This design was run with a modified .lib file in place of the original IHP SG13G2 PDK's. Gate delays, capacitances and power were changed (see the excerpt below), so these are not the results of the original IHP SG13G2. The PDK's .lef, .gds and wire RC files are unchanged.

==> src/rtl/fetch_pkg.sv <==
// Shared types and sizing for the instruction prefetch stage.
package fetch_pkg;

  localparam int INSTR_BYTES = 4;
  localparam int FIFO_DEPTH  = 4;
  localparam int PTR_W       = $clog2(FIFO_DEPTH);

  typedef struct packed {
    logic [63:0] pc;
    logic [31:0] instr;
  } fetch_entry_t;

endpackage

==> src/rtl/fetch_fifo.sv <==
// Synchronous FIFO of fetched words; flush beats push and pop.
module fetch_fifo
  import fetch_pkg::*;
#(
  parameter int DEPTH = FIFO_DEPTH,
  parameter int AW    = PTR_W,
  localparam int CW   = AW + 1
) (
  input  logic          clk,
  input  logic          rst_i,
  input  logic          flush_i,
  input  logic          push_i,
  input  logic          pop_i,
  input  fetch_entry_t  data_i,
  output fetch_entry_t  head_o,
  output logic [CW-1:0] count_o,
  output logic          full_o,
  output logic          empty_o
);

  fetch_entry_t  mem_q [DEPTH];
  logic [AW-1:0] wr_q, wr_d;
  logic [AW-1:0] rd_q, rd_d;
  logic [CW-1:0] cnt_q, cnt_d;
  logic          do_push;
  logic          do_pop;

  assign empty_o = (cnt_q == '0);
  assign full_o  = (cnt_q == CW'(DEPTH));
  assign count_o = cnt_q;
  assign head_o  = mem_q[rd_q];

  assign do_push = push_i;
  assign do_pop  = pop_i & ~empty_o;

  always_comb begin
    wr_d  = wr_q;
    rd_d  = rd_q;
    cnt_d = cnt_q;
    if (flush_i) begin
      wr_d  = '0;
      rd_d  = '0;
      cnt_d = '0;
    end else begin
      if (do_push) wr_d = wr_q + AW'(1);
      if (do_pop)  rd_d = rd_q + AW'(1);
      cnt_d = cnt_q + CW'(do_push) - CW'(do_pop);
    end
  end

  always_ff @(posedge clk) begin
    if (rst_i) begin
      wr_q  <= '0;
      rd_q  <= '0;
      cnt_q <= '0;
      for (int i = 0; i < DEPTH; i++) mem_q[i] <= '0;
    end else begin
      wr_q  <= wr_d;
      rd_q  <= rd_d;
      cnt_q <= cnt_d;
      if (do_push && !flush_i) mem_q[wr_q] <= data_i;
    end
  end

  a_no_overflow: assert property (
    @(posedge clk) disable iff (rst_i || flush_i)
    push_i |-> !full_o
  );

endmodule

==> src/rtl/instr_fetch_buffer.sv <==
// Prefetch stage: issues word fetches and queues them for LoadIR.
module instr_fetch_buffer
  import fetch_pkg::*;
#(
  parameter int          DEPTH    = FIFO_DEPTH,
  parameter logic [63:0] RESET_PC = 64'h0,
  localparam int         AW       = $clog2(DEPTH),
  localparam int         CW       = AW + 1
) (
  input  logic          clk,
  input  logic          Reset,
  input  logic          redirect,
  input  logic [63:0]   redirect_pc,
  output logic          imem_req,
  output logic [63:0]   imem_addr,
  input  logic [31:0]   imem_data,
  output logic          instr_valid,
  output logic [31:0]   instr,
  output logic [63:0]   instr_pc,
  input  logic          instr_ready,
  output logic [CW-1:0] count,
  output logic          exc_misaligned
);

  logic [63:0]  fetch_pc_q, fetch_pc_d;
  logic [63:0]  req_pc_q, req_pc_d;
  logic         infl_q, infl_d;
  logic         misal_q, misal_d;
  logic [CW:0]  occ;
  logic         full;
  logic         empty;
  logic         push;
  fetch_entry_t wdata;
  fetch_entry_t head;

  // Pops in the same cycle are ignored here on purpose.
  assign occ = {1'b0, count} + (CW+1)'(infl_q);
  assign imem_req = ~Reset & ~redirect & ~misal_q & ~full
                  & (occ < (CW+1)'(DEPTH));
  assign imem_addr = fetch_pc_q;
  assign exc_misaligned = misal_q;

  assign push = infl_q & ~redirect & ~Reset;
  assign wdata.pc = req_pc_q;
  assign wdata.instr = imem_data;

  assign instr_valid = ~empty;
  assign instr = head.instr;
  assign instr_pc = head.pc;

  always_comb begin
    fetch_pc_d = fetch_pc_q;
    req_pc_d   = req_pc_q;
    infl_d     = 1'b0;
    misal_d    = misal_q;
    if (redirect) begin
      fetch_pc_d = redirect_pc;
      misal_d    = (redirect_pc[1:0] != 2'b00);
    end else if (imem_req) begin
      infl_d     = 1'b1;
      req_pc_d   = fetch_pc_q;
      fetch_pc_d = fetch_pc_q + 64'(INSTR_BYTES);
    end
  end

  always_ff @(posedge clk) begin
    if (Reset) begin
      fetch_pc_q <= RESET_PC;
      req_pc_q   <= '0;
      infl_q     <= 1'b0;
      misal_q    <= 1'b0;
    end else begin
      fetch_pc_q <= fetch_pc_d;
      req_pc_q   <= req_pc_d;
      infl_q     <= infl_d;
      misal_q    <= misal_d;
    end
  end

  fetch_fifo #(
    .DEPTH(DEPTH),
    .AW   (AW)
  ) u_fifo (
    .clk    (clk),
    .rst_i  (Reset),
    .flush_i(redirect),
    .push_i (push),
    .pop_i  (instr_ready),
    .data_i (wdata),
    .head_o (head),
    .count_o(count),
    .full_o (full),
    .empty_o(empty)
  );

endmodule

==> config.mk <==
export PLATFORM = ihp-sg13g2
export DESIGN_NAME = instr_fetch_buffer
export DESIGN_NICKNAME = d
export VERILOG_FILES = /design/src/rtl/fetch_pkg.sv /design/src/rtl/fetch_fifo.sv /design/src/rtl/instr_fetch_buffer.sv
export SDC_FILE = /design/constraint.sdc
export NUM_CORES = 1
export LEC_CHECK = 0
export ABC_AREA = 1
export BUFFER_PORTS_ARGS = -buffer_cell sg13g2_buf_1
export CAP_MARGIN = 20
export CORE_ASPECT_RATIO = 1.4
export CORE_MARGIN = 30
export CORE_UTILIZATION = 60
export CTS_BUF_LIST = sg13g2_buf_4
export DETAILED_ROUTE_END_ITERATION = 6
export GPL_ROUTABILITY_DRIVEN = 0
export LIB_FILES = /design/modified/sg13g2_stdcell_typ_1p20V_25C.lib
export PLACE_DENSITY = 0.84
export SYNTH_ARGS = -nofsm -noshare
export SYNTH_HDL_FRONTEND = slang
export SYNTH_SLANG_ARGS = --single-unit
==> constraint.sdc <==
create_clock -name clk -period 8.1 [get_ports clk]
set_input_delay 0.405 -clock clk [delete_from_list [all_inputs] [get_ports clk]]
set_output_delay 0.405 -clock clk [all_outputs]
set_load 0.005 [all_outputs]
==> ihp-sg13g2_excerpts/config.mk <==
# Some lines of ihp-sg13g2/config.mk
# The design's config.mk overrides what is set with ?=.
export DONT_USE_CELLS += \
sg13g2_lgcp_1 \
sg13g2_sighold \
sg13g2_slgcp_1 \
sg13g2_dfrbp_2
export IO_PLACER_V ?= Metal2
export IO_PLACER_H ?= Metal3
export CORE_MARGIN ?= 17.5
export PLACE_DENSITY ?= 0.65
export MIN_ROUTING_LAYER    ?= Metal2
export MAX_ROUTING_LAYER    ?= Metal5
==> ihp-sg13g2_excerpts/tech.lef <==
# Some lines of ihp-sg13g2/lef/sg13g2_tech.lef
LAYER Metal1
  TYPE ROUTING ;
  DIRECTION HORIZONTAL ;
  PITCH 0.42 ;
  WIDTH 0.16 ;
END Metal1
LAYER Metal2
  TYPE ROUTING ;
  DIRECTION VERTICAL ;
  PITCH 0.48 ;
  WIDTH 0.20 ;
END Metal2
LAYER Metal3
  TYPE ROUTING ;
  DIRECTION HORIZONTAL ;
  PITCH 0.42 ;
  WIDTH 0.20 ;
END Metal3
LAYER Metal4
  TYPE ROUTING ;
  DIRECTION VERTICAL ;
  PITCH 0.48 ;
  WIDTH 0.20 ;
END Metal4
LAYER Metal5
  TYPE ROUTING ;
  DIRECTION HORIZONTAL ;
  PITCH 0.42 ;
  WIDTH 0.20 ;
END Metal5
# Some lines of ihp-sg13g2/lef/sg13g2_stdcell.lef
SITE CoreSite
  CLASS CORE ;
  SIZE 0.48 BY 3.78 ;
END CoreSite
==> ihp-sg13g2_excerpts/setRC.tcl <==
# Some lines of ihp-sg13g2/setRC.tcl
# kohm/um and pF/um, for estimates until the routed wires are extracted.
set_layer_rc -layer Metal2 -resistance 2.53519E-03 -capacitance 1.69121E-04
set_layer_rc -layer Metal3 -resistance 1.54329E-03 -capacitance 1.82832E-04
set_layer_rc -layer Metal4 -resistance 6.31424E-04 -capacitance 1.66454E-04
set_layer_rc -layer Metal5 -resistance 6.84051E-04 -capacitance 8.57431E-05
set_wire_rc -signal -resistance 2.07259E-03 -capacitance 1.73072E-04
set_wire_rc -clock -resistance 2.48603E-03 -capacitance 1.44812E-04
==> ihp-sg13g2_excerpts/modified/cells.lib <==
/* modified .lib (not the original values) */
/* An excerpt, not the whole library; the values are the modified ones that the flow read. Cells:
   for some kinds of gate, the type with the most instances after synthesis of the first run. It
   also covers part of the worst setup path after synthesis of the first run. Some of that path's
   arcs have their delay table, with only the index points near the path's slews and loads. Where
   several tables fit an arc's edges, the slowest sets its delay; tables that set no delay on this
   path are left out. Further tables are examples, with their first few index points only. Other
   cells, attributes and tables are omitted. */
/* /design/modified/sg13g2_stdcell_typ_1p20V_25C.lib (modified) */
library (sg13g2_stdcell_typ_1p20V_25C) {
  delay_model : table_lookup;
  capacitive_load_unit (1,pf);
  leakage_power_unit : "1pW";
  time_unit : "1ns";
  voltage_unit : "1V";
  nom_voltage : 1.2;
  power_lut_template (POWER_7x7ds1) {
    variable_1 : input_transition_time;
    variable_2 : total_output_net_capacitance;
  }
  lu_table_template (TIMING_DELAY_7x7ds1) {
    variable_1 : input_net_transition;
    variable_2 : total_output_net_capacitance;
  }
  power_lut_template (passive_POWER_7x1ds1) {
    variable_1 : input_transition_time;
  }
  cell (sg13g2_a21oi_1) {
    area : 9.072;
    cell_leakage_power : 127.069;
    pin (Y) {
      direction : "output";
      function : "!((A1*A2)+B1)";
      timing () {
        related_pin : "A1";
        timing_sense : negative_unate;
        timing_type : combinational;
        cell_rise (TIMING_DELAY_7x7ds1) {
          index_1 ("0.0186, 0.0966");
          index_2 ("0.001, 0.0234");
          values ( \
            "0.0422192, 0.160833", \
            "0.065383, 0.190046" \
          );
        }
      }
    }
    pin (A1) {
      direction : "input";
      capacitance : 0.00397837;
      rise_capacitance : 0.00394141;
      fall_capacitance : 0.00401533;
    }
    pin (A2) {
      direction : "input";
      capacitance : 0.00402533;
      rise_capacitance : 0.00408648;
      fall_capacitance : 0.00396417;
    }
    pin (B1) {
      direction : "input";
      capacitance : 0.00379934;
      rise_capacitance : 0.00389242;
      fall_capacitance : 0.00370628;
    }
  }
  cell (sg13g2_and3_1) {
    area : 12.7008;
    cell_leakage_power : 137.862;
    pin (X) {
      direction : "output";
      function : "(A*B*C)";
      timing () {
        related_pin : "A";
        timing_sense : positive_unate;
        timing_type : combinational;
        cell_rise (TIMING_DELAY_7x7ds1) {
          index_1 ("0.0186, 0.0966");
          index_2 ("0.001, 0.0234");
          values ( \
            "0.0773143, 0.142337", \
            "0.104662, 0.170123" \
          );
        }
      }
    }
    pin (A) {
      direction : "input";
      capacitance : 0.00316965;
      rise_capacitance : 0.00316075;
      fall_capacitance : 0.00317854;
    }
    pin (B) {
      direction : "input";
      capacitance : 0.00314301;
      rise_capacitance : 0.00319566;
      fall_capacitance : 0.00309036;
    }
    pin (C) {
      direction : "input";
      capacitance : 0.0031531;
      rise_capacitance : 0.00322076;
      fall_capacitance : 0.00308544;
    }
  }
  cell (sg13g2_buf_1) {
    area : 7.2576;
    cell_leakage_power : 142.309;
    pin (X) {
      direction : "output";
      function : "A";
    }
    pin (A) {
      direction : "input";
      capacitance : 0.00296504;
      rise_capacitance : 0.00300348;
      fall_capacitance : 0.00292661;
    }
  }
  cell (sg13g2_buf_4) {
    area : 14.5152;
    pin (X) {
      direction : "output";
      function : "A";
      timing () {
        related_pin : "A";
        timing_sense : positive_unate;
        timing_type : combinational;
        cell_fall (TIMING_DELAY_7x7ds1) {
          index_1 ("0.0186, 0.0966, 0.174");
          index_2 ("0.001, 0.0936, 0.156");
          values ( \
            "0.0493312, 0.10005, 0.128027", \
            "0.0788776, 0.130393, 0.158494", \
            "0.0983747, 0.151539, 0.179614" \
          );
        }
      }
    }
    pin (A) {
      direction : "input";
      capacitance : 0.00484982;
      rise_capacitance : 0.00505555;
      fall_capacitance : 0.00464409;
    }
  }
  cell (sg13g2_dfrbpq_1) {
    area : 48.9888;
    cell_leakage_power : 561.568;
    pin (Q) {
      direction : "output";
      function : "IQ";
      timing () {
        related_pin : "CLK";
        timing_sense : non_unate;
        timing_type : rising_edge;
        cell_rise (TIMING_DELAY_7x7ds1) {
          index_1 ("0.0186, 0.0966");
          index_2 ("0.0234, 0.039");
          values ( \
            "0.183891, 0.219844", \
            "0.215553, 0.251601" \
          );
        }
      }
    }
    pin (CLK) {
      direction : "input";
      capacitance : 0.00304665;
      rise_capacitance : 0.00326629;
      fall_capacitance : 0.0027904;
      internal_power () {
        rise_power (passive_POWER_7x1ds1) {
          index_1 ("0.0186, 0.0966, 0.174");
          values ( \
            "0.00574434, 0.00554346, 0.00555719" \
          );
        }
      }
    }
    pin (D) {
      direction : "input";
      capacitance : 0.00156158;
      rise_capacitance : 0.00155048;
      fall_capacitance : 0.00157269;
    }
    pin (RESET_B) {
      direction : "input";
      capacitance : 0.00559533;
      rise_capacitance : 0.00560625;
      fall_capacitance : 0.00558622;
    }
    ff (IQ,IQN) {
      clear : "RESET_B'";
      clocked_on : "CLK";
      next_state : "D";
    }
  }
  cell (sg13g2_inv_1) {
    area : 5.4432;
    cell_leakage_power : 89.4645;
    pin (Y) {
      direction : "output";
      function : "!(A)";
      timing () {
        related_pin : "A";
        timing_sense : negative_unate;
        timing_type : combinational;
        cell_rise (TIMING_DELAY_7x7ds1) {
          index_1 ("0.0186, 0.0966");
          index_2 ("0.001, 0.0234, 0.039");
          values ( \
            "0.0215929, 0.0891417, 0.134544", \
            "0.0418251, 0.133748, 0.180959" \
          );
        }
      }
    }
    pin (A) {
      direction : "input";
      capacitance : 0.00341227;
      rise_capacitance : 0.00347385;
      fall_capacitance : 0.00335069;
    }
  }
  cell (sg13g2_nand2_1) {
    area : 7.2576;
    cell_leakage_power : 97.4947;
    pin (Y) {
      direction : "output";
      function : "!(A*B)";
      timing () {
        related_pin : "A";
        timing_sense : negative_unate;
        timing_type : combinational;
        cell_fall (TIMING_DELAY_7x7ds1) {
          index_1 ("0.0186, 0.0966, 0.174");
          index_2 ("0.001, 0.0234");
          values ( \
            "0.0319583, 0.131591", \
            "0.0561071, 0.175535", \
            "0.0697191, 0.21327" \
          );
        }
      }
      internal_power () {
        related_pin : "B";
        rise_power (POWER_7x7ds1) {
          index_1 ("0.0186, 0.0966");
          index_2 ("0.001, 0.0234, 0.039");
          values ( \
            "0.00143861, 0.00154742, 0.00152922", \
            "0.00132611, 0.00144703, 0.00145086" \
          );
        }
      }
    }
    pin (A) {
      direction : "input";
      capacitance : 0.00354969;
      rise_capacitance : 0.003601;
      fall_capacitance : 0.00349839;
    }
    pin (B) {
      direction : "input";
      capacitance : 0.00366309;
      rise_capacitance : 0.00380812;
      fall_capacitance : 0.00351805;
    }
  }
  cell (sg13g2_nor2_1) {
    area : 7.2576;
    cell_leakage_power : 88.7281;
    pin (Y) {
      direction : "output";
      function : "!(A+B)";
    }
    pin (A) {
      direction : "input";
      capacitance : 0.00337515;
      rise_capacitance : 0.00334352;
      fall_capacitance : 0.00340679;
    }
    pin (B) {
      direction : "input";
      capacitance : 0.00324016;
      rise_capacitance : 0.00332197;
      fall_capacitance : 0.00315833;
    }
  }
  cell (sg13g2_nor2b_2) {
    area : 12.7008;
    pin (Y) {
      direction : "output";
      function : "!(A+!B_N)";
      timing () {
        related_pin : "A";
        timing_sense : negative_unate;
        timing_type : combinational;
        cell_rise (TIMING_DELAY_7x7ds1) {
          index_1 ("0.0186, 0.0966");
          index_2 ("0.001, 0.0468");
          values ( \
            "0.0384024, 0.208648", \
            "0.0641316, 0.252804" \
          );
        }
      }
    }
    pin (A) {
      direction : "input";
      capacitance : 0.00629553;
      rise_capacitance : 0.00646906;
      fall_capacitance : 0.00612202;
    }
    pin (B_N) {
      direction : "input";
      capacitance : 0.00297532;
      rise_capacitance : 0.00302477;
      fall_capacitance : 0.00292587;
    }
  }
  cell (sg13g2_o21ai_1) {
    area : 9.072;
    cell_leakage_power : 103.845;
    pin (Y) {
      direction : "output";
      function : "!((A1+A2)*B1)";
      timing () {
        related_pin : "A1";
        timing_sense : negative_unate;
        timing_type : combinational;
        cell_rise (TIMING_DELAY_7x7ds1) {
          index_1 ("0.0186, 0.0966, 0.174");
          index_2 ("0.001, 0.0234");
          values ( \
            "0.0561469, 0.187847", \
            "0.0800926, 0.215067", \
            "0.0956626, 0.238363" \
          );
        }
      }
      internal_power () {
        related_pin : "B1";
        rise_power (POWER_7x7ds1) {
          index_1 ("0.0186, 0.0966");
          index_2 ("0.001, 0.0234, 0.039");
          values ( \
            "0.00155353, 0.00202463, 0.00201764", \
            "0.00141284, 0.00180812, 0.00184387" \
          );
        }
      }
    }
    pin (A1) {
      direction : "input";
      capacitance : 0.00482132;
      rise_capacitance : 0.00495378;
      fall_capacitance : 0.00468886;
    }
    pin (A2) {
      direction : "input";
      capacitance : 0.00477706;
      rise_capacitance : 0.00504438;
      fall_capacitance : 0.00450973;
    }
    pin (B1) {
      direction : "input";
      capacitance : 0.00458977;
      rise_capacitance : 0.00471846;
      fall_capacitance : 0.00446109;
    }
  }
  cell (sg13g2_or2_1) {
    area : 9.072;
    pin (X) {
      direction : "output";
      function : "(A+B)";
      timing () {
        related_pin : "B";
        timing_sense : positive_unate;
        timing_type : combinational;
        cell_fall (TIMING_DELAY_7x7ds1) {
          index_1 ("0.0186, 0.0966");
          index_2 ("0.001, 0.0234, 0.039");
          values ( \
            "0.0653724, 0.114604, 0.141855", \
            "0.0896625, 0.139552, 0.16705" \
          );
        }
      }
    }
    pin (A) {
      direction : "input";
      capacitance : 0.00244406;
      rise_capacitance : 0.00243471;
      fall_capacitance : 0.00245341;
    }
    pin (B) {
      direction : "input";
      capacitance : 0.00227415;
      rise_capacitance : 0.00232547;
      fall_capacitance : 0.00222282;
    }
  }
  cell (sg13g2_or4_1) {
    area : 14.5152;
    cell_leakage_power : 104.252;
    pin (X) {
      direction : "output";
      function : "(A+B+C+D)";
    }
    pin (A) {
      direction : "input";
      capacitance : 0.00256197;
      rise_capacitance : 0.00257501;
      fall_capacitance : 0.00254893;
    }
    pin (B) {
      direction : "input";
      capacitance : 0.00247218;
      rise_capacitance : 0.00250693;
      fall_capacitance : 0.00243744;
    }
    pin (C) {
      direction : "input";
      capacitance : 0.00243975;
      rise_capacitance : 0.00249022;
      fall_capacitance : 0.00238929;
    }
    pin (D) {
      direction : "input";
      capacitance : 0.00235847;
      rise_capacitance : 0.0024617;
      fall_capacitance : 0.00225523;
    }
  }
  cell (sg13g2_tiehi) {
    area : 7.2576;
    cell_leakage_power : 80.1312;
    pin (L_HI) {
      direction : "output";
      function : "1";
    }
  }
  cell (sg13g2_xnor2_1) {
    area : 14.5152;
    cell_leakage_power : 301.889;
    pin (Y) {
      direction : "output";
      function : "!(A^B)";
    }
    pin (A) {
      direction : "input";
      capacitance : 0.00764563;
      rise_capacitance : 0.00769077;
      fall_capacitance : 0.0076005;
    }
    pin (B) {
      direction : "input";
      capacitance : 0.0069201;
      rise_capacitance : 0.00694907;
      fall_capacitance : 0.00689113;
    }
  }
  cell (sg13g2_xor2_1) {
    area : 14.5152;
    pin (X) {
      direction : "output";
      function : "(A^B)";
      timing () {
        related_pin : "B";
        timing_sense : positive_unate;
        timing_type : combinational;
        when : "!A";
        cell_rise (TIMING_DELAY_7x7ds1) {
          index_1 ("0.0966, 0.174");
          index_2 ("0.001, 0.0234");
          values ( \
            "0.0870643, 0.194206", \
            "0.104524, 0.211727" \
          );
        }
      }
    }
    pin (A) {
      direction : "input";
      capacitance : 0.00781357;
      rise_capacitance : 0.00790656;
      fall_capacitance : 0.00772056;
    }
    pin (B) {
      direction : "input";
      capacitance : 0.00698443;
      rise_capacitance : 0.00709481;
      fall_capacitance : 0.00687405;
    }
  }
}
Results with the modified .lib:
**Word-level counts from Yosys, hierarchy flattened**

Memory sizes are Yosys's and may differ from the RTL's. A register that Yosys moved wholly into a read port is not among the register bits.
Index checks and enable logic that the tools add are counted.

- Register bits after elaboration: 137
- Bits in writable memories: 384
- Input port bits: 100
- Output and inout port bits: 166
- Memories kept: 1

Memory list:

| memory | depth | bits a word | read ports | clocked after memory_dff | write ports | line | RTL |
|---|---|---|---|---|---|---|---|
| u_fifo.mem_q | 4 | 96 | 1 | 1 | 4 | fetch_fifo.sv:21 | `fetch_entry_t mem_q [DEPTH];` |

- $add $sub $neg: 6
- Magnitude comparators: 1
- Eq/ne operators: 1
- Muxes and demuxes: 13
- Bitwise logic cells: 12
- Reductions and logical operators: 8

Operators with widths:

| operator | number |
|---|---|
| 2-to-1 mux 64 bit | 2 |
| 2-to-1 mux 96 bit | 1 |
| OR reduction 96 bit | 1 |
| adder 64 x 3 -> 64 bit, second input constant | 1 |
| AND 1 bit | 7 |
| 2-to-1 mux 1 bit | 7 |
| 2-to-1 mux 2 bit | 3 |
| inverter 1 bit | 5 |
| adder 2 x 1 -> 2 bit, second input constant | 2 |
| adder 3 x 1 -> 4 bit | 1 |
| less-than comparator 4 x 3 -> 1 bit, second input constant | 1 |
| nonzero test 2 bit | 2 |
| adder 3 x 1 -> 3 bit | 1 |
| == test 3 bit, second input constant | 1 |
| logical NOT 3 bit | 1 |
| subtractor 3 x 1 -> 3 bit | 1 |
| AND reduction 2 bit | 1 |
| OR reduction 2 bit | 1 |
| logical AND 1 bit | 1 |
| logical NOT 1 bit | 1 |

**Longest topological paths before layout**

Gate-level depths: netlist of the first run.

- Depth in word-level cells: 9
- Gate-level depth with buffers: 26
- Gate-level depth less buffers: 19

**Hierarchy**

From an unflattened synthesis of the first run, not the netlist that was laid out.

- Cells, all modules: 2950
- Area total of the unflattened synthesis: 46297.8 um^2

Modules (own cells, without submodules):

| module | times used | cells an instance | area each (um^2) |
|---|---|---|---|
| fetch_fifo | 1 | 2156 | 34043.6 |
| instr_fetch_buffer | 1 | 794 | 12254.2 |

**Worst setup path before layout of the first run**

No wires, ideal clock.

- Path kind: register to register
- From: register fetch_pc_q[3], in the netlist imem_addr[3]
- To: register fetch_pc_q[59], in the netlist imem_addr[59]
- Setup time: 0.104 ns
- Arrival time: 2.568 ns
- Data required time: 7.996 ns
- Slack: 5.428 ns
- Stages on the path, launching flop included: 27
- Buffers on the path: 8
- Clock period less this slack: 2.672 ns
- Path through: dfrbpq_1 > nand2_2 > or4_1 > buf_4 > or4_1 > buf_2 > or4_1 > buf_4 > or4_1 > buf_2 > or2_1 > buf_4 > or3_1 > buf_2 > nor2_2 > nand3_1 > buf_4 > inv_1 > nand2b_1 > nor2b_2 > nand3_1 > or4_1 > buf_1 > nor3_1 > xor2_1 > nand2_1 > a21oi_1

- Cells in the longest elaborated chain, start to end: 3

RTL lines:

| what | line | RTL |
|---|---|---|
| start, declared | instr_fetch_buffer.sv:25 | `logic [63:0] fetch_pc_q, fetch_pc_d;` |
| start signal, assigned | instr_fetch_buffer.sv:73 | `fetch_pc_q <= fetch_pc_d;` |
| adder 64 x 3 -> 64 bit | instr_fetch_buffer.sv:62 | `fetch_pc_d = fetch_pc_q + 64'(INSTR_BYTES);` |
| 2-to-1 mux 64 bit | instr_fetch_buffer.sv:59 | `end else if (imem_req) begin` |
| 2-to-1 mux 64 bit | instr_fetch_buffer.sv:56 | `if (redirect) begin` |

No other way between the ends. The select of a mux whose other input is x is not followed.
A chain may end at the register's enable or synchronous reset.

**Final worst setup path of the first run**

- From: register fetch_pc_q[2], in the netlist imem_addr[2]
- To: register fetch_pc_q[59], in the netlist imem_addr[59]

Same word-level chain as after synthesis.

**The excerpt's cells in the synthesized netlist of the first run**

Cells by type:

| library cell | number | area (um^2) |
|---|---|---|
| nand2_1 | 547 | 3969.9 |
| dfrbpq_1 | 523 | 25621.1 |
| o21ai_1 | 480 | 4354.6 |
| a21oi_1 | 327 | 2966.5 |
| inv_1 | 279 | 1518.7 |
| buf_1 | 227 | 1647.5 |
| nor2_1 | 58 | 420.9 |
| or4_1 | 14 | 203.2 |
| xnor2_1 | 11 | 159.7 |
| buf_4 | 4 | 58.1 |
| xor2_1 | 4 | 58.1 |
| nor2b_2 | 2 | 25.4 |
| and3_1 | 1 | 12.7 |
| or2_1 | 1 | 9.1 |
| tiehi | 1 | 7.3 |
| other types (17) | 347 | 3514.1 |
| total | 2826 | 44546.8 |

**Slew, load and delay along the worst setup path after synthesis of the first run**

No wires, ideal clock.

- Path kind: register to register
- Launch clock arrival: 0.0000 ns

Arcs:

| library cell | pins | edge in and out | slew at the input (ns) | fanout | output load (pF) | arc delay (ns) |
|---|---|---|---|---|---|---|
| dfrbpq_1 | CLK->Q | rise->rise | 0.0000 | 5 | 0.0282 | 0.1874 |
| nand2_2 | B->Y | rise->fall | 0.1015 | 3 | 0.0123 | 0.0915 |
| or4_1 | D->X | fall->fall | 0.0658 | 1 | 0.0046 | 0.1296 |
| buf_4 | A->X | fall->fall | 0.0360 | 5 | 0.0170 | 0.0647 |
| or4_1 | D->X | fall->fall | 0.0226 | 1 | 0.0034 | 0.1149 |
| buf_2 | A->X | fall->fall | 0.0329 | 4 | 0.0124 | 0.0657 |
| or4_1 | D->X | fall->fall | 0.0258 | 1 | 0.0046 | 0.1195 |
| buf_4 | A->X | fall->fall | 0.0360 | 5 | 0.0156 | 0.0640 |
| or4_1 | D->X | fall->fall | 0.0218 | 1 | 0.0034 | 0.1147 |
| buf_2 | A->X | fall->fall | 0.0330 | 4 | 0.0110 | 0.0642 |
| or2_1 | B->X | fall->fall | 0.0242 | 1 | 0.0046 | 0.0751 |
| buf_4 | A->X | fall->fall | 0.0251 | 5 | 0.0168 | 0.0605 |
| [3 not listed] | n/a | n/a | n/a | n/a | n/a | n/a |
| nand3_1 | A->Y | rise->fall | 0.1058 | 1 | 0.0046 | 0.1015 |
| buf_4 | A->X | fall->fall | 0.0910 | 4 | 0.0176 | 0.0860 |
| inv_1 | A->Y | fall->rise | 0.0243 | 3 | 0.0128 | 0.0598 |
| nand2b_1 | B->Y | rise->fall | 0.0633 | 2 | 0.0097 | 0.0961 |
| nor2b_2 | A->Y | fall->rise | 0.0771 | 4 | 0.0135 | 0.1080 |
| nand3_1 | A->Y | rise->fall | 0.1025 | 3 | 0.0092 | 0.1331 |
| or4_1 | D->X | fall->fall | 0.1168 | 1 | 0.0029 | 0.1371 |
| buf_1 | A->X | fall->fall | 0.0322 | 3 | 0.0123 | 0.0682 |
| nor3_1 | C->Y | fall->rise | 0.0376 | 1 | 0.0071 | 0.1450 |
| xor2_1 | B->X | rise->rise | 0.1612 | 1 | 0.0036 | 0.1141 |
| nand2_1 | A->Y | rise->fall | 0.0518 | 1 | 0.0040 | 0.0568 |
| a21oi_1 | A1->Y | fall->rise | 0.0529 | 1 | 0.0016 | 0.0554 |

- Arrival time: 2.5680 ns
- Data required time: 7.9964 ns
- Slack: 5.4284 ns

Results with the modified .lib:
==> results of run 1 <==
==> worst register-to-register path: stages (launching register included) <==
cell	delay (ns)
dfrbpq_1	0.23
nand2_2	0.11
or4_1	0.19
or4_1	0.18
or4_1	0.20
or4_1	0.17
or2_1	0.13
or3_1	0.14
nor2_2	0.14
nand3_1	0.24
inv_1	0.17
nand2b_1	0.13
nor2b_2	0.15
nand3_1	0.19
or4_1	0.20
nor3_1	0.21
xor2_1	0.16
nand2_1	0.09
a21oi_1	0.07
==> state kept, by name (all words and copies together) (netlist names), named ones only <==
signal and flops:
exc_misaligned 1, imem_addr 64, u_fifo.mem_q 384, u_fifo.rd_q 2
u_fifo.count_o 3, req_pc_q 64, infl_q 1, u_fifo.wr_q 2
==> per-stage QoR <==
stage | utilization (%) | power, µW | cells | setup slack (ns) | cell area (µm²)
after floorplan | - | 2040 | 3348 | 5.43 | 48300
after global placement | 68.5 | 2140 | 3669 | 5.20 | 50600
after detailed placement | 68.5 | 2140 | 3669 | 5.02 | 50600
after CTS | 70.6 | 3220 | 3788 | 4.97 | 52200
after global routing | 70.6 | 3350 | 3788 | 4.69 | 52200
final | 70.6 | 3220 | 3788 | 4.90 | 52200
==> Yosys cell counts, types with 2 or more instances <==
cell type,instances
a21o_1,6
a21oi_1,327
a22oi_1,154
buf_1,227
buf_2,8
buf_4,4
dfrbpq_1,523
inv_1,279
nand2_1,547
nand2b_1,8
nand3_1,129
nand3b_1,8
nand4_1,5
nor2_1,58
nor2b_1,3
nor2b_2,2
nor3_1,16
o21ai_1,480
or3_1,3
or4_1,14
xnor2_1,11
xor2_1,4
==> how the worst min path moves through the flow <==
stage | start | to | slack (ns) | cells after the start
after floorplan | u_fifo.mem_q[0][0] | u_fifo.mem_q[0][0] | 0.24 | 2
after global placement | u_fifo.mem_q[2][36] | u_fifo.mem_q[2][36] | 0.25 | 2
after detailed placement | u_fifo.mem_q[2][4] | u_fifo.mem_q[2][4] | 0.25 | 2
after CTS | imem_data[29] | u_fifo.mem_q[3][29] | 0.15 | 3
after global routing | imem_data[29] | u_fifo.mem_q[3][29] | 0.13 | 3
final | imem_data[13] | u_fifo.mem_q[3][13] | 0.18 | 3
==> metal layers <==
metal	GRT usage [%]	wire [µm]	up-vias
Metal1	-	-	11276
Metal2	28.4	49900	10250
Metal3	19.0	46100	846
Metal4	0.365	5090	9
Metal5	0.0522	183	-
==> final cells by class <==
cell class	instances	area, µm²
inverter	280	1530
clock inverter	22	131
tie	523	3800
timing repair buffer	560	4060
clock buffer	97	1410
sequential	523	25600
fill	3460	21700
multi-input combinational	1783	15600
==> logic make-up (layout without fill, tap and decap cells) <==
group / Yosys count / count (layout) / synth area share [%]
other: 1 / 523 / 0.0163
buffers and inverters: 519 / 959 / 7.42
xor gates and xnor gates: 15 / 15 / 0.489
and+or+nand+nor: 800 / 800 / 14.2
DFF: 523 / 523 / 57.5
AOI/OAI and AO/OA: 968 / 968 / 20.4
==> report_power, final <==
| group | internal [µW] | switching, µW |
|---|---|---|
| clock network | 458 | 633 |
| registers | 1850 | 41.6 |
| logic | 49.6 | 190 |
==> results.cfg, run 1 <==
[die]
core_area_mm2 = 0.0739
tap_cells = 0
die_area_mm2 = 0.111
die-width_um = 290
initial_core_util_pct = 60.3
io_pins = 266
die_h_um = 382
rows = 85

[place]
portBuffers = 265
dpl.hpwl_mm = 81.9

[critical_path]
crit_chain = nand2_2 -> or4_1 -> or4_1 -> or4_1 -> or4_1 -> or2_1 -> or3_1 -> nor2_2 -> nand3_1 -> inv_1 -> nand2b_1 -> nor2b_2 -> nand3_1 -> or4_1 -> nor3_1 -> xor2_1 -> nand2_1 -> a21oi_1
crit_family = simple AND/OR/NAND/NOR gates
crit_top_cell = or4_1
required_ns = 8.38
crit_path_start_kind = flop
reg2reg_depth = 18
cp_slowest_cell = nand3_1
cp.arrival_ns = 3.47
worstPathMaxFanout = 5
end_kind = flop
path_buf_inv = 1
path_class = flop to flop
timing.rr.end = imem_addr[59]
crit_path_end = imem_addr[59]
critPathMaxStageDelay_ns = 0.24
crit_cells = 18
r2r-start = imem_addr[2]
r2r_slack_ns = 4.90
critPathLaunch = imem_addr[2]

[clocking]
clock-sinks = 523
clk_pin_slew_ns = 0.05
htreeDepth = 4
cts_hold_repair.buffers = 0
cts-resized-gates = 0
cts_tree = built
clockBufferDepth = 3
postCtsSetupBuffers = 0
cts_buffers = 87
clock_tree.root_cell = buf_4
clk_latency_ns = 0.38

[timing]
fin_setup_tns_ns = 0
setup_viol = 0
slew_violations = 0
drv_fanout = 1
slew_headroom_pct = 82.3
worstMarginPinSlew_ns = 0.445
clock.fmax_ghz = 0.313
fin_crit_ns = 3.20
rsz0062_at_grt = no
fin_skew_ns = 0.0186
whs_ns = 0.182
post-route-period-util_pct = 39.5
finalHoldViolations = 0

[global_route]
grt_pass1_wl_mm = 156
grt_max_degree = 17
grt_pass1_vias = 22475
grt_usage_pct = 11.7
gr-total-overflow = 0
antenna_found_initial = 0

[drt]
finalWirelength_mm = 101
firstDrtPassIters = 5
routedWlPerCell_um = 26.7
drc_errors = 0
num_vias = 22381
drtIter0Drc = 1442
via_per_inst = 5.91
postRouteAntennaNets = 0

[yosys]
ys_seq_elements = 523
synthCells = 2826
ys.flop_type = dfrbpq_1
yosysSeqAreaShare_pct = 57.5
synth.area.top_cells = dfrbpq_1 58%, o21ai_1 9.8%, nand2_1 8.9%, a21oi_1 6.7%, a22oi_1 3.8%
synth.largest_area_cell = dfrbpq_1
yosysTopAreaCellShare_pct = 57.5
ys_types = 32
ys_warn_count = 1
avgSynthCellArea_um2 = 15.8
synth_area_mm2 = 0.0446

[finish]
syn_to_final_growth_pct = 17.1
final_common_cell = buf_1
nets = 3858
n_antenna_cell = 0
drive_above_1_share_pct = 2.82
final_cell_mix = 560 x buf_1, 547 x nand2_1, 523 x dfrbpq_1, 523 x tiehi, 480 x o21ai_1

[status]
violations = max-fanout violations
outcome = complete, but fails checks

[power_and_ir_drop]
vdd_drop_max_uv = 2500
p_leak_uw = 2.03
powerDensity_mw_per_mm2 = 61.8

[flow_run]
cap_violations = 0

[worst_hold_path]
hp-class = input port to flop
Note: power is estimated with default switching activity, not from simulation.
==> inputs of run 2 (changes only) <==
--- a/config.mk
+++ b/config.mk
@@ -10,12 +10,12 @@
 export CAP_MARGIN = 20
 export CORE_ASPECT_RATIO = 1.4
 export CORE_MARGIN = 30
-export CORE_UTILIZATION = 60
+export CORE_UTILIZATION = 54
 export CTS_BUF_LIST = sg13g2_buf_4
 export DETAILED_ROUTE_END_ITERATION = 6
 export GPL_ROUTABILITY_DRIVEN = 0
 export LIB_FILES = /design/modified/sg13g2_stdcell_typ_1p20V_25C.lib
-export PLACE_DENSITY = 0.84
+export PLACE_DENSITY = 0.8
 export SYNTH_ARGS = -nofsm -noshare
 export SYNTH_HDL_FRONTEND = slang
 export SYNTH_SLANG_ARGS = --single-unit
==> constraint.sdc (replaced) <==
create_clock -name clk -period 2.8 [get_ports clk]
set_input_delay 0.14 -clock clk [delete_from_list [all_inputs] [get_ports clk]]
set_output_delay 0.14 -clock clk [all_outputs]
set_load 0.005 [all_outputs]
Results with the modified .lib:
==> run 2 against run 1 <==
The run ends with max-fanout violations, negative setup slack unresolved. Worst setup slack lost 4.9 ns. Combinational power rose to 3.3 times the previous value. Utilization shrank 3.9 points. Global-route usage down 0.79 points. Largest power group unchanged. Highest routed layer unchanged.
==> results.cfg, run 2 (synthesis gave the netlist of run 1 again) <==
[place]
place_inst = 3694
dpl.hpwl_mm = 80.7
dp_slack_ns = -0.0781
portBuffers = 265
placed_area_mm2 = 0.0508

[timing]
rsz0062_at_grt = yes
finalHoldViolations = 0
slew_violations = 0
fin_crit_ns = 2.81
clock.fmax_ghz = 0.356
fin_skew_ns = 0.0181
slew_headroom_pct = 74.8
worstMarginPinSlew_ns = 0.633
timing.final.ws_setup_ns = -0.0113
post-route-period-util_pct = 100
drv_fanout = 1
setup_viol = 1
fin_setup_tns_ns = -0.0113

[finish]
regMostFlops = u_fifo.mem_q
n_fill_cell = 4054
n_antenna_cell = 0
final_common_cell = buf_1
largest_reg_flops = 384
drive_above_1_share_pct = 3.58
stdcell_count = 3972
syn_to_final_growth_pct = 22.1
postLayoutCellArea_mm2 = 0.0544
nets = 4029
final_cell_mix = 619 x buf_1, 547 x nand2_1, 523 x tiehi

[drt]
routedWlPerCell_um = 26.5
num_vias = 22624
drtIter0Drc = 1586
drc_errors = 0
postRouteAntennaNets = 0
firstDrtPassIters = 5
via_per_inst = 5.70
finalWirelength_mm = 105

[clocking]
clk_pin_slew_ns = 0.04
htreeDepth = 4
clock-sinks = 523
cts_tree = built
cts_buffers = 89
clockBufferDepth = 3
clock_tree.root_cell = buf_4
clk_latency_ns = 0.38

[critical_path]
end_kind = flop
worstPathMaxFanout = 5
reg2reg_depth = 24
crit_path_start_kind = flop
path_class = flop to flop
r2r_slack_ns = -0.01
cp.arrival_ns = 3.08
required_ns = 3.07

[flow_run]
cap_violations = 0

[power_and_ir_drop]
powerDensity_mw_per_mm2 = 175
vdd_drop_max_uv = 4320
p_leak_uw = 2.52
power.total_uw = 9510

[die]
die_area_mm2 = 0.121
io_pins = 266
rows = 89
initial_core_util_pct = 54.6
die_h_um = 400
tap_cells = 0
die-width_um = 303
core_area_mm2 = 0.0815

[global_route]
grt_pass1_wl_mm = 157
grt_pass1_vias = 22234
antenna_found_initial = 0
grt_max_degree = 17
grt_usage_pct = 10.9
gr-total-overflow = 0

[worst_hold_path]
hp-class = input port to flop
min_path_cells = 3

[status]
violations = max-fanout violations, negative setup slack
outcome = complete, but fails checks
-- run 2: path summary, 6_finish.rpt --
check                            from                   to
setup / recovery         imem_addr[3]        imem_addr[43]
hold / removal        redirect_pc[60]        imem_addr[60]
setup reg to reg         imem_addr[3]        imem_addr[43]
hold reg to reg   u_fifo.mem_q[2][43]  u_fifo.mem_q[2][43]
-- run 2: area by class of cell --
cell class                      count  area, µm²  share of cell area (%)
Clock buffer                       97       1410                    2.59
Clock inverter                     37        223                   0.410
Inverter                          280       1530                    2.81
Multi-Input combinational cell   1783      15600                    28.8
Sequential cell                   523      25600                    47.1
Tie cell                          523       3800                    6.98
Timing Repair Buffer              729       6180                    11.4
-- run 2: stage by stage --
step,utilization [%],hold WS [ns]
2_1_floorplan,-,0.238
3_3_place_gp,62.3,0.245
3_5_place_dp,62.3,0.250
4_1_cts,66.3,0.00456
5_1_grt,66.7,0.00142
6_report,66.7,0.0296
-- run 2: critical path: stages (launching register included) --
cell and delay, ns:
dfrbpq_2 0.17, nand2_2 0.07, or4_1 0.22, or4_1 0.20
or4_1 0.20, or4_1 0.19, or2_2 0.13, or3_1 0.14
nor2_2 0.14, nand3_1 0.17, inv_2 0.10, nand2b_2 0.09
nor2b_2 0.12, buf_1 0.08, buf_1 0.06, buf_1 0.06
buf_1 0.07, buf_1 0.06, buf_1 0.05, buf_1 0.05
buf_1 0.05, buf_2 0.06, a21o_1 0.09, nand3_1 0.08
a21oi_1 0.07
-- run 2: repair_timing --
action | CTS | global route
pin swaps | 2 | 17
resized for setup | 1 | 15
setup buffers | 10 | 42
setup endpoints to repair | 4 | 14
hold endpoints to repair | 186 | 2
hold buffers | 91 | 2
-- run 2: where the power goes --
| group | switching (µW) | total [µW] | internal [µW] |
|---|---|---|---|
| registers | 118 | 5460 | 5340 |
| clock network | 1900 | 3240 | 1340 |
| logic | 578 | 801 | 223 |
-- run 2: per-layer routing --
layer / track usage (%) / routed length, µm
Metal5: 0 / 113
Metal4: 0.345 / 4800
Metal3: 17.8 / 47700
Metal2: 26.5 / 52500
==> inputs of run 3 (changes only) <==
==> constraint.sdc (replaced) <==
create_clock -name clk -period 2.8 [get_ports clk]
set_input_delay 0.42 -clock clk [delete_from_list [all_inputs] [get_ports clk]]
set_output_delay 0.42 -clock clk [all_outputs]
set_load 0.005 [all_outputs]
Results with the modified .lib:
==> run 3 against run 2 <==
The run ends with max-fanout violations unresolved. Highest routed layer unchanged. Count of clock-buffer cells in the layout unchanged. Worst hold slack better by 0.18 ns. Global-route usage down 0.32 points. Largest power group unchanged. Non-clock buffer count down 117. Cell count down 3.0%. Flip-flop and latch count unchanged.
==> results.cfg, run 3 (synthesis gave the netlist of run 1 again) <==
[critical_path]
path_class = flop to flop
timing.rr.end = imem_addr[61]
required_ns = 3.08
r2r_slack_ns = 0.11
critPathLaunch = imem_addr[2]
cp.arrival_ns = 2.97
crit_path_end = imem_addr[61]
end_kind = flop
worstPathMaxFanout = 4
reg2reg_depth = 22
r2r-start = imem_addr[2]
crit_path_start_kind = flop

[drt]
via_per_inst = 5.64
firstDrtPassIters = 6
finalWirelength_mm = 100
num_vias = 21744
drc_errors = 0
routedWlPerCell_um = 26.0
postRouteAntennaNets = 0
drtIter0Drc = 1272

[clocking]
htreeDepth = 4
clk_pin_slew_ns = 0.05
clockBufferDepth = 3
cts_tree = built
clock-sinks = 523
cts_buffers = 89
cts_hold_repair.buffers = 0
clk_latency_ns = 0.38
clock_tree.root_cell = buf_4

[die]
die-width_um = 303
initial_core_util_pct = 54.6
core_area_mm2 = 0.0815
die_area_mm2 = 0.121
tap_cells = 0
die_h_um = 400
io_pins = 266
rows = 89

[finish]
n_fill_cell = 4191
nets = 3912
syn_to_final_growth_pct = 18.3
final_cell_mix = 597 x buf_1, 546 x nand2_1, 523 x tiehi
n_antenna_cell = 0
postLayoutCellArea_mm2 = 0.0527
drive_above_1_share_pct = 3.61
regMostFlops = u_fifo.mem_q
stdcell_count = 3853
largest_reg_flops = 384
final_common_cell = buf_1

[power_and_ir_drop]
clockPowerShare_pct = 34.5
vdd_drop_max_uv = 4500
p_leak_uw = 2.61
p_int_uw = 6830
combPwrFrac_pct = 7.4
p_seq_share_pct = 58.0
powerDensity_mw_per_mm2 = 179
p_switching_uw = 2580
swShare_pct = 27.4

[worst_hold_path]
hp-start = imem_data[24]
hp-class = input port to flop
min_path_cells = 3

[timing]
slew_headroom_pct = 76.2
fin_skew_ns = 0.0147
timing.final.ws_setup_ns = 0.105
setup_viol = 0
drv_fanout = 1
worstMarginPinSlew_ns = 0.596
fin_setup_tns_ns = 0
slew_violations = 0
post-route-period-util_pct = 96.2
finalHoldViolations = 0
clock.fmax_ghz = 0.371
fin_crit_ns = 2.69

[place]
place_inst = 3690
portBuffers = 265
dp_slack_ns = -0.0417
placed_area_mm2 = 0.0508
dpl.hpwl_mm = 80.9

[global_route]
gr-total-overflow = 0
antenna_found_initial = 0
grt_pass1_vias = 22088
grt_max_degree = 17
grt_usage_pct = 10.6
grt_pass1_wl_mm = 153

[status]
outcome = complete, but fails checks
violations = max-fanout violations

[flow_run]
cap_violations = 0
==> run 3: final cells by class <==
cell class / count / area [µm²] / share of cell area [%]
tie cells: 523 / 3800 / 7.20
clock inverters: 35 / 214 / 0.406
clock buffers: 97 / 1410 / 2.67
flip-flops and latches: 523 / 25600 / 48.6
multi-input cells: 1783 / 15600 / 29.7
inverters: 280 / 1530 / 2.91
repair buffers: 612 / 4480 / 8.50
==> run 3: per-layer routing <==
metal,GRT usage (%),routed length [µm]
Metal2,25.1,49300
Metal5,0,175
Metal4,0.253,3890
Metal3,17.9,47000
==> run 3: stage by stage <==
| stage | util, % | hold slack, ns | total power, µW |
|---|---|---|---|
| 2_1_floorplan | - | 0.239 | 5910 |
| 3_3_place_gp | 62.3 | 0.246 | 6200 |
| 3_5_place_dp | 62.3 | 0.250 | 6210 |
| 4_1_cts | 64.3 | 0.158 | 9410 |
| 5_1_grt | 64.6 | 0.133 | 9810 |
| 6_report | 64.6 | 0.205 | 9410 |
==> run 3: how the worst min path moves through the flow <==
| stage | endpoint | slack, ns |
|---|---|---|
| global placement | u_fifo.mem_q[3][47] | 0.25 |
| finish | u_fifo.mem_q[3][24] | 0.20 |
| floorplan | u_fifo.mem_q[0][0] | 0.24 |
| CTS | u_fifo.mem_q[3][10] | 0.16 |
| detailed placement | u_fifo.mem_q[2][26] | 0.25 |
| global route | u_fifo.mem_q[3][10] | 0.13 |
==> run 3: worst max-delay path, stage by stage, from the launching register on <==
cell      delay, ns
dfrbpq_2       0.16
nand2_2        0.06
or4_1          0.20
or4_1          0.20
or4_1          0.19
or4_1          0.16
or2_2          0.12
or3_1          0.15
nor2_2         0.13
nand3_1        0.11
buf_2          0.11
inv_4          0.03
nand2b_1       0.09
nor2b_2        0.11
nand3_1        0.12
buf_1          0.08
or4_1          0.16
buf_2          0.07
buf_1          0.05
or4_1          0.13
nand2_2        0.03
nand2b_1       0.06
a21oi_1        0.06
==> run 3: repair_timing <==
item                                    CTS  global route
pin swaps                                 2            14
setup buffers                             4            27
resized for setup                         1            10
endpoints found under the setup margin    3            12
cloned                                    0             0
==> run 3: power by group through the flow <==
stage	Combinational [µW]	Clock, µW	Sequential (µW)
after global placement	679	0	5520
final	701	3250	5460
after global routing	790	3550	5470
after floorplan	433	0	5480
after CTS	688	3260	5460
after detailed placement	684	0	5520
